### src/rtl/data_mem_loader.sv
// Streams len words into port A of a data memory, reads them back and
// compares the modular sum of written words against the sum of read words.
module data_mem_loader #(
  parameter int ADDR_W = 8,
  parameter int DATA_W = 8,
  parameter int DEPTH  = 2 ** ADDR_W
) (
  input  logic              clk,
  input  logic              rst,
  input  logic              start,
  input  logic [ADDR_W:0]   len,
  input  logic              in_valid,
  input  logic [DATA_W-1:0] in_data,
  output logic              in_ready,
  output logic [ADDR_W-1:0] address_a,
  output logic [DATA_W-1:0] data_a,
  output logic              wren_a,
  input  logic [DATA_W-1:0] q_a,
  output logic              busy,
  output logic              done,
  output logic              pass
);
  typedef enum logic [2:0] {IDLE, WRITE, GAP, READ, DRAIN, CHECK} state_t;

  localparam logic [ADDR_W:0] DEPTH_L = (ADDR_W + 1)'(DEPTH);
  localparam logic [ADDR_W:0] ONE_L   = (ADDR_W + 1)'(1);

  state_t            state, state_nxt;
  logic [ADDR_W:0]   len_sat, len_q, cnt, rd;
  logic [DATA_W-1:0] wsum, rsum;
  logic              rd_vld_p1;
  logic              start_ok, accept;

  function automatic logic [DATA_W-1:0] add_wrap(input logic [DATA_W-1:0] a,
                                                 input logic [DATA_W-1:0] b);
    return a + b;
  endfunction

  assign in_ready = (state == WRITE);
  assign busy     = (state != IDLE);
  assign done     = (state == CHECK);

  always_ff @(posedge clk or posedge rst) begin
    if (rst) state <= IDLE;
    else     state <= state_nxt;
  end

  always_comb begin
    state_nxt = state;
    start_ok  = 1'b0;
    accept    = 1'b0;
    len_sat   = (len > DEPTH_L) ? DEPTH_L : len;
    case (state)
      IDLE: begin
        if (start) begin
          start_ok  = 1'b1;
          state_nxt = (len_sat == '0) ? CHECK : WRITE;
        end
      end
      WRITE: begin
        if (in_valid) begin
          accept = 1'b1;
          if (cnt + ONE_L == len_q) state_nxt = GAP;
        end
      end
      GAP:     state_nxt = READ;
      READ:    if (rd == len_q) state_nxt = DRAIN;
      DRAIN:   state_nxt = CHECK;
      CHECK:   state_nxt = IDLE;
      default: state_nxt = IDLE;
    endcase
  end

  // Stage p1: read data returns one cycle after its address, so the sample
  // strobe is the READ state delayed by one cycle (covers DRAIN as well).
  always_ff @(posedge clk or posedge rst) begin
    if (rst) begin
      address_a <= '0;
      data_a    <= '0;
      wren_a    <= 1'b0;
      len_q     <= '0;
      cnt       <= '0;
      rd        <= '0;
      wsum      <= '0;
      rsum      <= '0;
      rd_vld_p1 <= 1'b0;
      pass      <= 1'b0;
    end else begin
      wren_a    <= 1'b0;
      rd_vld_p1 <= (state == READ);
      if (rd_vld_p1) rsum <= add_wrap(rsum, q_a);
      case (state)
        IDLE: begin
          if (start_ok) begin
            len_q <= len_sat;
            cnt   <= '0;
            rd    <= '0;
            wsum  <= '0;
            rsum  <= '0;
            pass  <= (len_sat == '0);
          end
        end
        WRITE: begin
          if (accept) begin
            wren_a    <= 1'b1;
            address_a <= cnt[ADDR_W-1:0];
            data_a    <= in_data;
            cnt       <= cnt + ONE_L;
            wsum      <= add_wrap(wsum, in_data);
          end
        end
        GAP: begin
          address_a <= '0;
          rd        <= ONE_L;
        end
        READ: begin
          if (rd != len_q) begin
            address_a <= rd[ADDR_W-1:0];
            rd        <= rd + ONE_L;
          end
        end
        DRAIN: pass <= (wsum == add_wrap(rsum, q_a));
        default: ;
      endcase
    end
  end
endmodule
### config.mk
export PLATFORM = asap7
export DESIGN_NAME = data_mem_loader
export DESIGN_NICKNAME = d
export VERILOG_FILES = /design/src/rtl/data_mem_loader.sv
export SDC_FILE = /design/constraint.sdc
export NUM_CORES = 1
export LEC_CHECK = 0
export ABC_AREA = 1
export CAP_MARGIN = 0
export CELL_PAD_IN_SITES_DETAIL_PLACEMENT = 1
export CELL_PAD_IN_SITES_GLOBAL_PLACEMENT = 1
export CORE_ASPECT_RATIO = 2
export CORE_MARGIN = 1.2
export CORE_UTILIZATION = 47
export CORNER = WC
export DETAILED_ROUTE_END_ITERATION = 6
export DONT_BUFFER_PORTS = 1
export HOLD_SLACK_MARGIN = 8.0
export PLACE_DENSITY = 0.87
export SYNTH_ARGS = -nofsm -noshare
export SYNTH_HDL_FRONTEND = slang
export SYNTH_SLANG_ARGS = --single-unit
### constraint.sdc
# times in ps, capacitances in fF
create_clock -name clk -period 868 [get_ports clk]
set_clock_uncertainty 20 [all_clocks]
set_input_delay 43.4 -clock clk [delete_from_list [all_inputs] [get_ports clk]]
set_output_delay 43.4 -clock clk [all_outputs]
set_load 1 [all_outputs]
==> results of run 1 <==
[cells by family (layout without fill, tap and decap cells)]
logic type | count (synthesis) | in the layout | share of synthesized area
compound gates | 130 | 130 | 0.213
xor+xnor | 35 | 35 | 0.0824
fa+ha+maj | 7 | 7 | 0.0187
buf+inv | 136 | 199 | 0.109
flops | 65 | 65 | 0.360
other cells | 1 | 65 | 0.000639
simple gates | 143 | 143 | 0.216
[worst max-delay path by stage]
stage / to / slack, ps
floorplan: wsum[7] / 314
global placement: address_a[0] / 286
detailed placement: address_a[0] / 273
CTS: state[0] / 265
global route: address_a[0] / 241
finish: address_a[0] / 259
[metrics by stage]
step	hold slack, ps	std cells
2_1_floorplan	32.8	581
3_3_place_gp	33.0	679
3_5_place_dp	33.3	679
4_1_cts	8.23	766
5_1_grt	9.60	768
6_report	12.4	768
[cells in the final DEF (no fill, tap or decap), drive strengths merged, types with 25 or more instances in the layout]
cell,Yosys,final
NAND2,37,37
INV,109,112
BUF,27,87
DFFASRHQN,65,65
AO21,30,30
NOR2,43,43
TIEHI,1,65
OAI21,25,25
[power groups by stage]
| stage | sequential, mW | clock, mW | combinational (mW) |
|---|---|---|---|
| 6_report | 0.122 | 0.0535 | 0.262 |
| 5_1_grt | 0.124 | 0.0560 | 0.274 |
| 4_1_cts | 0.122 | 0.0538 | 0.260 |
| 3_5_place_dp | 0.124 | 0 | 0.239 |
| 3_3_place_gp | 0.123 | 0 | 0.234 |
| 2_1_floorplan | 0.115 | 0 | 0.238 |
[routing by layer]
metal / global-route usage / part of all wire / wire length, um / vias to the layer above
M1: - / - / - / 1809
M2: 0.157 / 0.28 / 460 / 2731
M3: 0.249 / 0.62 / 1030 / 255
M4: 0.0199 / 0.066 / 110 / 49
M5: 0.0300 / 0.037 / 61 / 0
M6: 0 / 0 / 0 / 0
M7: 0 / 0 / 0 / -
[layout make-up]
cell class / count / area (um^2)
clock buffer: 13 / 1.60
multi-input combinational: 315 / 36.3
clock inverter: 3 / 0.233
tap: 124 / 3.62
tie: 65 / 2.84
timing repair buffer: 74 / 5.47
sequential: 65 / 24.6
inverter: 109 / 4.93
fill: 1045 / 62.3
[sequential cells by signal, summed over array words and instances (netlist names)]
signal / flops
cnt: 9
len_q: 9
rd: 9
address_a: 8
data_a: 8
rsum: 8
wsum: 8
state: 3
pass: 1
rd_vld_p1: 1
wren_a: 1
[timing repair]
action / CTS / global route
endpoints found under the hold margin: 74 / 2
hold buffers: 71 / 2
setup endpoints to repair: 0 / 0
[worst max-delay path, cell delays in order (launching register included)]
cell	delay, ps
DFFASRHQNx1	104
INVx1	48
AND3x1	112
AND2x2	102
NOR2x1	45
NOR2x2	62
OA211x2	56
AO21x1	25
==> run summary, run 1 <==
RR Endpoint -> address_a[0]
top-count cell post-synth -> INVx1
Sw Pwr -> 0.194 mW
CTS Buf Count -> 9
Synth top area share -> 0.360
sequential share of power -> 0.279
H-tree levels -> 3
Final Hold Fails -> 0
Synth Warn # -> 1
Fmax achieved -> 1.64 GHz
register area share after synthesis -> 0.360
DR pass1 iterations -> 4
Max-Slew Margin vs Limit -> 0.409
die area -> 213 um^2
worst setup path class -> flop to flop
RSZ-0062 raised after global routing -> no
Gate power share -> 0.599
port bufs -> 0
main area contributors after synthesis -> DFFASRHQNx1 (36%), INVx1 (6.6%), XOR2x2 (4.9%)
Worst Reg-to-Reg Cells -> 7
hold path endpoint -> wsum[4]
top cells by count, synth -> INVx1 (103), DFFASRHQNx1 (65), NOR2x1 (37)
CTS tree -> done
Avg Cell Area, Syn -> 0.132 um^2
CTS Buffer Depth -> 2
Cell Int Power -> 0.243 mW
initial drt markers -> 69
Max Cap Viol -> 0
Area after DPL -> 72.4 um^2
worst hold path startpoint -> in_data[4]
Hold Path Stages -> 4
FF-to-FF setup slack -> 259 ps
worst setup path startpoint -> state[0]
sum of negative setup slack -> 0 ps
status -> complete, no violations
routed vias/inst -> 6.31
Worst Path Arrival -> 651 ps
Root Driver -> BUFx4
CP Capture Type -> flop
Antenna Cells -> 0
worst hold path class -> input port to flop
Most used DFF post-synth -> DFFASRHQNx1
cell row count -> 62
Post-Syn Instances -> 517
final worst setup slack -> 259 ps
GRT Total Usage -> 0.0963
routed wire length per instance -> 2.17 um
synth-to-layout area growth -> 16.4%
aggregate routed wire length -> 1.67 mm
layout cell share with drive strength beyond 1 -> 0.286
GPL Wtd Cong -> 0.556
LEAKAGE -> 725 nW
Yosys cell types -> 41
async set-reset flop share out of synthesis -> 1.00
Finish-stage setup viols -> 0
Starting Density -> 0.482
first-pass GRT wire length -> 2.58 mm
Via Count -> 4,844
Final Slew Violations -> 0
P per Cell Area -> 5500 nW/um^2
Core Util, Final -> 0.561
Sw Share -> 0.444
Yosys reg bits -> 65
Yosys top cell by area -> DFFASRHQNx1
clock share of power -> 0.122
width of the die -> 10.9 um
clk slew on worst S/H paths -> 34 ps
Slew @ Worst Pin -> 189 ps
Nets -> 673
Remaining DRCs -> 0
Max VDD drop -> 0.00182 V
HPWL after detailed placement -> 1.22 mm
Pwr Total -> 0.438 mW
reg-to-reg startpoint -> state[0]
post-route cell area -> 79.7 um^2
cell area after synthesis -> 68.5 um^2
vias in the first global route -> 4,969
Die H -> 19.5 um
CP Launch Type -> flop
CP max FO -> 20
Routed Antenna Nets -> 0
Clk Latency, worst-skew pair -> 92 ps
GR Overflow Total -> 0
Ports -> 50
CTS sink count -> 65
largest net degree at the start of global routing -> 39
min Tclk post-route -> 609 ps
fin crit share -> 0.701
pre-CTS setup slack -> 273 ps
postcts setup bufs -> 0
Critical Path RT -> 910 ps
core area -> 142 um^2
(Power assumes the default switching activity.)
==> run 2, diff against run 1 <==
--- a/config.mk
+++ b/config.mk
@@ -11,12 +11,12 @@
 export CELL_PAD_IN_SITES_GLOBAL_PLACEMENT = 1
 export CORE_ASPECT_RATIO = 2
 export CORE_MARGIN = 1.2
-export CORE_UTILIZATION = 47
+export CORE_UTILIZATION = 46
 export CORNER = WC
 export DETAILED_ROUTE_END_ITERATION = 6
 export DONT_BUFFER_PORTS = 1
 export HOLD_SLACK_MARGIN = 8.0
-export PLACE_DENSITY = 0.87
+export PLACE_DENSITY = 0.88
 export SYNTH_ARGS = -nofsm -noshare
 export SYNTH_HDL_FRONTEND = slang
 export SYNTH_SLANG_ARGS = --single-unit
==> constraint.sdc (replaced) <==
# times in ps, capacitances in fF
create_clock -name clk -period 490 [get_ports clk]
set_clock_uncertainty 20 [all_clocks]
set_input_delay 24.5 -clock clk [delete_from_list [all_inputs] [get_ports clk]]
set_output_delay 24.5 -clock clk [all_outputs]
set_load 1 [all_outputs]
==> run summary, run 2 (synthesis gave the netlist of run 1 again) <==
most common cell after layout, fill and taps aside -> BUFx2
multi-input combinational cell area -> 36.5 um^2 (+0.48%)
CTS tree -> done
Final Hold Fails -> 0 (unchanged)
LEAKAGE -> 841 nW (+16%)
CTS Buf Count -> 9 (unchanged)
H-tree levels -> 3 (unchanged)
Fillers -> 1,119 (+7.1%)
DR pass1 iterations -> 6 (+2)
clk slew on worst S/H paths -> 37 ps (+3 ps)
Root Driver -> BUFx4
most frequent cells in the layout -> BUFx2 (144), INVx1 (99), DFFASRHQNx1 (65), TIEHIx1 (65), NOR2x1 (37)
Pwr Total -> 0.844 mW (+93%)
initial drt markers -> 126 (+83%)
Finish-stage setup viols -> 7 (+7)
HPWL after detailed placement -> 1.35 mm (+11%)
synth-to-layout area growth -> 25.9%
Max Cap Viol -> 0 (unchanged)
min Tclk post-route -> 544 ps (-64.4 ps)
Ports -> 50 (unchanged)
GRT Total Usage -> 0.114 (+0.0180)
final worst setup slack -> -54.4 ps (-314 ps)
Antenna Cells -> 0 (unchanged)
P per Cell Area -> 9790 nW/um^2 (+78%)
Slew @ Worst Pin -> 176 ps (-12.8 ps)
Die H -> 19.7 um (+0.95%)
failing checks -> setup timing
Critical Path RT -> 535 ps (-374 ps)
Nets -> 754 (+12%)
vias in the first global route -> 5,502 (+11%)
largest net degree at the start of global routing -> 46 (+18%)
Max VDD drop -> 0.00326 V (+80%)
die area -> 217 um^2 (+1.8%)
sum of negative setup slack -> -179 ps (-179 ps)
fin crit share -> 1.11 (+0.410)
cell row count -> 63 (+1.6%)
Final Slew Violations -> 0 (unchanged)
Via Count -> 5,483 (+13%)
CP Capture Type -> flop
CTS Buffer Depth -> 2 (unchanged)
worst hold slack -> 11.7 ps (-0.743 ps)
FF+latch area -> 24.6 um^2 (unchanged)
Routed Antenna Nets -> 0 (unchanged)
layout cell share with drive strength beyond 1 -> 0.374 (+0.0881)
Remaining DRCs -> 0 (unchanged)
worst setup path class -> flop to flop
core area -> 145 um^2 (+2.3%)
RSZ-0062 raised after global routing -> yes
routed vias/inst -> 6.44 (+2.2%)
GR Overflow Total -> 0 (unchanged)
Regs by FF count -> cnt x9, len_q x9, rd x9
CTS sink count -> 65 (unchanged)
worst hold path class -> input port to flop
Clk Latency, worst-skew pair -> 93 ps (about the same)
CP max FO -> 2 (-90%)
Fmax achieved -> 1.84 GHz (+12%)
Starting Density -> 0.472 (-0.0107)
Worst Path Arrival -> 590 ps (-61 ps)
Max-Slew Margin vs Limit -> 0.449 (+0.0400)
Core Util, Final -> 0.594 (+0.0327)
width of the die -> 11.0 um (+0.84%)
CP Launch Type -> flop
port bufs -> 0 (unchanged)
GPL Wtd Cong -> 0.573 (+3.2%)
aggregate routed wire length -> 2.02 mm (+21%)
routed wire length per instance -> 2.38 um (+9.6%)
first-pass GRT wire length -> 3.04 mm (+18%)
status -> finished with violations
run 2: cell count changes in the layout (fill, tap and decap cells not counted):
cell / delta
BUFx5: +1
INVx4: +2
BUFx10: -2
BUFx3: +5
BUFx8: +2
NAND2x2: +3
BUFx2: +70
NAND2x1: -3
INVx2: +2
INVx1: -3
INVx6: +1
BUFx6f: +3
run 2: final timing paths:
path / from / endpoint / slack [ps] / cells past startpoint
worst min register to register: address_a[3] / address_a[3] / 94 / 2
worst max-delay path: wsum[0] / wsum[7] / -54 / 12
worst min-delay path: in_data[7] / wsum[7] / 12 / 4
max in group asynchronous: rst / data_a[3] / 330 / 7
worst max register to register: wsum[0] / wsum[7] / -54 / 12
min in group asynchronous: rst / data_a[4] / 33 / 6
run 2: final cells by class:
| cell class | instances | share of cell area |
|---|---|---|
| repair buffers | 155 | 0.137 |
| well taps | 126 | 0.0426 |
| clock buffers | 11 | 0.0151 |
| flip-flops and latches | 65 | 0.286 |
| clock inverters | 5 | 0.00524 |
| inverters | 109 | 0.0578 |
| multi-input cells | 315 | 0.423 |
| tie cells | 65 | 0.0330 |
run 2: per-stage QoR:
stage / instance area, um^2 / std cells / setup slack (ps)
final: 86.2 / 851 / -54.4
after floorplan: 71.3 / 581 / -64.0
after global placement: 76.2 / 729 / -25.1
after global routing: 86.2 / 851 / -68.9
after detailed placement: 76.2 / 729 / -38.6
after CTS: 85.7 / 846 / -42.4
run 2: layer usage:
metal	track usage	wire length, um	vias to the layer above
M3	0.308	1280	309
M4	0.0231	117	70
M2	0.174	530	3132
M5	0.0348	94	0
M1	-	-	1972
M6	0	0	0
M7	0	0	-
run 2: power by group:
part | internal (mW) | switching (mW)
Combinational | 0.256 | 0.293
Clock | 0.0422 | 0.0501
Sequential | 0.167 | 0.0354
Total | 0.465 | 0.378
run 2: worst max-delay path, cell delays in order, from the launching register on:
cell	delay, ps
DFFASRHQNx1	94
INVx2	22
NAND2x2	23
AOI21x1	16
OA22x2	44
FAx1	36
INVx1	31
FAx1	48
INVx1	29
OA21x2	41
AO21x1	34
XOR2x2	48
AO22x1	31
run 2: timing repair:
action,in CTS,in global routing
endpoints found under the hold margin,91,1
setup buffers,8,4
pin swaps,7,12
setup endpoints to repair,7,13
hold buffers,93,1
==> run 3, diff against run 2 <==
--- a/config.mk
+++ b/config.mk
@@ -11,12 +11,12 @@
 export CELL_PAD_IN_SITES_GLOBAL_PLACEMENT = 1
 export CORE_ASPECT_RATIO = 2
 export CORE_MARGIN = 1.2
-export CORE_UTILIZATION = 46
+export CORE_UTILIZATION = 47
 export CORNER = WC
 export DETAILED_ROUTE_END_ITERATION = 6
 export DONT_BUFFER_PORTS = 1
 export HOLD_SLACK_MARGIN = 8.0
-export PLACE_DENSITY = 0.88
+export PLACE_DENSITY = 0.87
 export SYNTH_ARGS = -nofsm -noshare
 export SYNTH_HDL_FRONTEND = slang
 export SYNTH_SLANG_ARGS = --single-unit
==> constraint.sdc (replaced) <==
# times in ps, capacitances in fF
create_clock -name clk -period 680 [get_ports clk]
set_clock_uncertainty 20 [all_clocks]
set_input_delay 34 -clock clk [delete_from_list [all_inputs] [get_ports clk]]
set_output_delay 34 -clock clk [all_outputs]
set_load 1 [all_outputs]
==> run summary, run 3 (synthesis gave the netlist of run 1 again) <==
Fillers -> 1,066 (-4.7%)
Worst path max stage delay -> 154 ps (+60 ps)
postcts setup bufs -> 0 (-8)
HPWL after detailed placement -> 1.21 mm (-11%)
layout cell share with drive strength beyond 1 -> 0.296 (-0.0782)
Worst Path Arrival -> 631 ps (+41 ps)
worst hold path class -> input port to flop
Max VDD drop -> 0.00186 V (-43%)
Nets -> 682 (-9.5%)
H-tree levels -> 3 (unchanged)
die area -> 213 um^2 (-1.8%)
Via Count -> 4,898 (-11%)
most frequent cells in the layout -> INVx1 (102), BUFx2 (84), DFFASRHQNx1 (65), TIEHIx1 (65), NOR2x1 (37)
synth-to-layout area growth -> 17.2%
fin crit share -> 0.864 (-0.247)
clk slew on worst S/H paths -> 33 ps (-4 ps)
CTS tree -> done
CP Capture Type -> flop
Ports -> 50 (unchanged)
Max Cap Viol -> 0 (unchanged)
Pwr Total -> 0.558 mW (-34%)
largest net degree at the start of global routing -> 50 (+8.7%)
pre-CTS setup slack -> 99.2 ps (+138 ps)
Routed Antenna Nets -> 0 (unchanged)
most common cell after layout, fill and taps aside -> INVx1
P per Cell Area -> 6950 nW/um^2 (-29%)
routed wire length per instance -> 2.17 um (-8.7%)
vias in the first global route -> 4,989 (-9.3%)
LEAKAGE -> 732 nW (-13%)
Critical Path, Cell by Cell -> NOR2x2 -> NAND3x2 -> NOR2x2 -> NAND2x2 -> XOR2x1 -> XOR2x2 -> NOR2x1 -> NAND3x1 -> AOI21x1 -> AOI21x1 -> BUFx2
routed vias/inst -> 6.30 (-2.2%)
RR Endpoint -> state[0]
CP Launch Type -> flop
Hold Path Stages -> 3 (-1)
first-pass GRT wire length -> 2.61 mm (-14%)
Final Slew Violations -> 0 (unchanged)
GRT Total Usage -> 0.0982 (-0.0162)
port bufs -> 0 (unchanged)
core area -> 142 um^2 (-2.2%)
Clk Latency, worst-skew pair -> 92 ps (about the same)
CTS Buf Count -> 9 (unchanged)
initial drt markers -> 92 (-27%)
reg-to-reg startpoint -> cnt[0]
Fmax achieved -> 1.70 GHz (-7.3%)
Final Hold Fails -> 0 (unchanged)
Antenna Cells -> 0 (unchanged)
cell row count -> 62 (-1.6%)
FF-to-FF setup slack -> 93 ps (+147 ps)
M4 WL -> 87 um (-26%)
Finish-stage setup viols -> 0 (-7)
Remaining DRCs -> 0 (unchanged)
GPL Wtd Cong -> 0.553 (-3.5%)
DR pass1 iterations -> 4 (-2)
hold path endpoint -> rsum[2]
Slew @ Worst Pin -> 179 ps (+2.43 ps)
Regs by FF count -> cnt x9, len_q x9, rd x9
Worst Reg-to-Reg Cells -> 11 (-1)
post-cts hold buffer count -> 80 (-14%)
worst hold slack -> 13.1 ps (+1.42 ps)
Critical Path RT -> 724 ps (+188 ps)
worst setup path class -> flop to flop
Max-Slew Margin vs Limit -> 0.442 (-0.00760)
final worst setup slack -> 92.7 ps (+147 ps)
status -> complete, no violations
worst hold path startpoint -> q_a[1]
WL M2 -> 460 um (-13%)
CP max FO -> 8 (+6)
RSZ-0062 raised after global routing -> no
aggregate routed wire length -> 1.69 mm (-17%)
Critical-path top delay cell -> DFFASRHQNx1
GR Overflow Total -> 0 (unchanged)
min Tclk post-route -> 587 ps (+43.0 ps)
Root Driver -> BUFx4
Starting Density -> 0.482 (+0.0107)
CTS sink count -> 65 (unchanged)
CTS Buffer Depth -> 2 (unchanged)
M3 wire len -> 1.08 mm (-15%)
sum of negative setup slack -> 0 ps (+179 ps)
width of the die -> 10.9 um (-0.83%)
Die H -> 19.5 um (-0.94%)
-- run 3: cell types whose count changed in the layout (fill, tap and decap cells not counted) --
cell | before | now
BUFx10 | 1 | 2
BUFx2 | 144 | 84
BUFx3 | 5 | 0
BUFx5 | 1 | 0
BUFx6f | 4 | 0
BUFx8 | 2 | 1
INVx1 | 99 | 102
INVx2 | 6 | 4
INVx3 | 4 | 3
INVx4 | 4 | 2
INVx5 | 0 | 1
INVx6 | 1 | 0
NAND2x1 | 31 | 34
NAND2x2 | 6 | 3
-- run 3: stage by stage --
step	util	cells	area [um^2]
4_1_cts	0.565	776	80.2
3_3_place_gp	0.511	680	72.5
2_1_floorplan	-	581	71.3
5_1_grt	0.565	777	80.2
3_5_place_dp	0.511	680	72.5
6_report	0.565	777	80.2
-- run 3: cell type report --
type	count	area, um^2	area share
timing repair buffer	83	6.15	0.0767
clock buffer	13	1.47	0.0184
tap	124	3.62	0.0451
tie	65	2.84	0.0354
multi-input combinational	315	36.3	0.453
clock inverter	3	0.262	0.00327
sequential	65	24.6	0.307
inverter	109	4.93	0.0614
-- run 3: worst max path at each step --
stage               startpoint       end  slack (ps)  depth (start not counted)
global route            cnt[0]  state[0]          77                         11
global placement       wsum[1]   wsum[7]         113                         11
detailed placement     wsum[1]   wsum[7]          99                         11
floorplan              wsum[1]   wsum[7]         126                         11
CTS                     cnt[0]  state[0]          94                         10
finish                  cnt[0]  state[0]          93                         11
-- run 3: worst max-delay path, delay by kind of cell, from the launching register on --
family,cells,cell delay [ps]
xor+xnor,2,89
flops,1,154
buf+inv,1,28
compound gates,2,39
simple gates,6,227
-- run 3: power by group --
part | total, mW | switching [mW] | leakage (nW) | internal [mW]
sequential | 0.156 | 0.0353 | 138 | 0.120
clock | 0.0653 | 0.0331 | 29.5 | 0.0322
combinational | 0.337 | 0.180 | 565 | 0.156
total | 0.558 | 0.249 | 732 | 0.308
-- run 3: per-layer routing --
metal | GRT usage | part of all wire
M5 | 0.0300 | 0.033
M3 | 0.264 | 0.64
M7 | 0 | 0
M4 | 0.0169 | 0.052
M6 | 0 | 0
M2 | 0.151 | 0.27
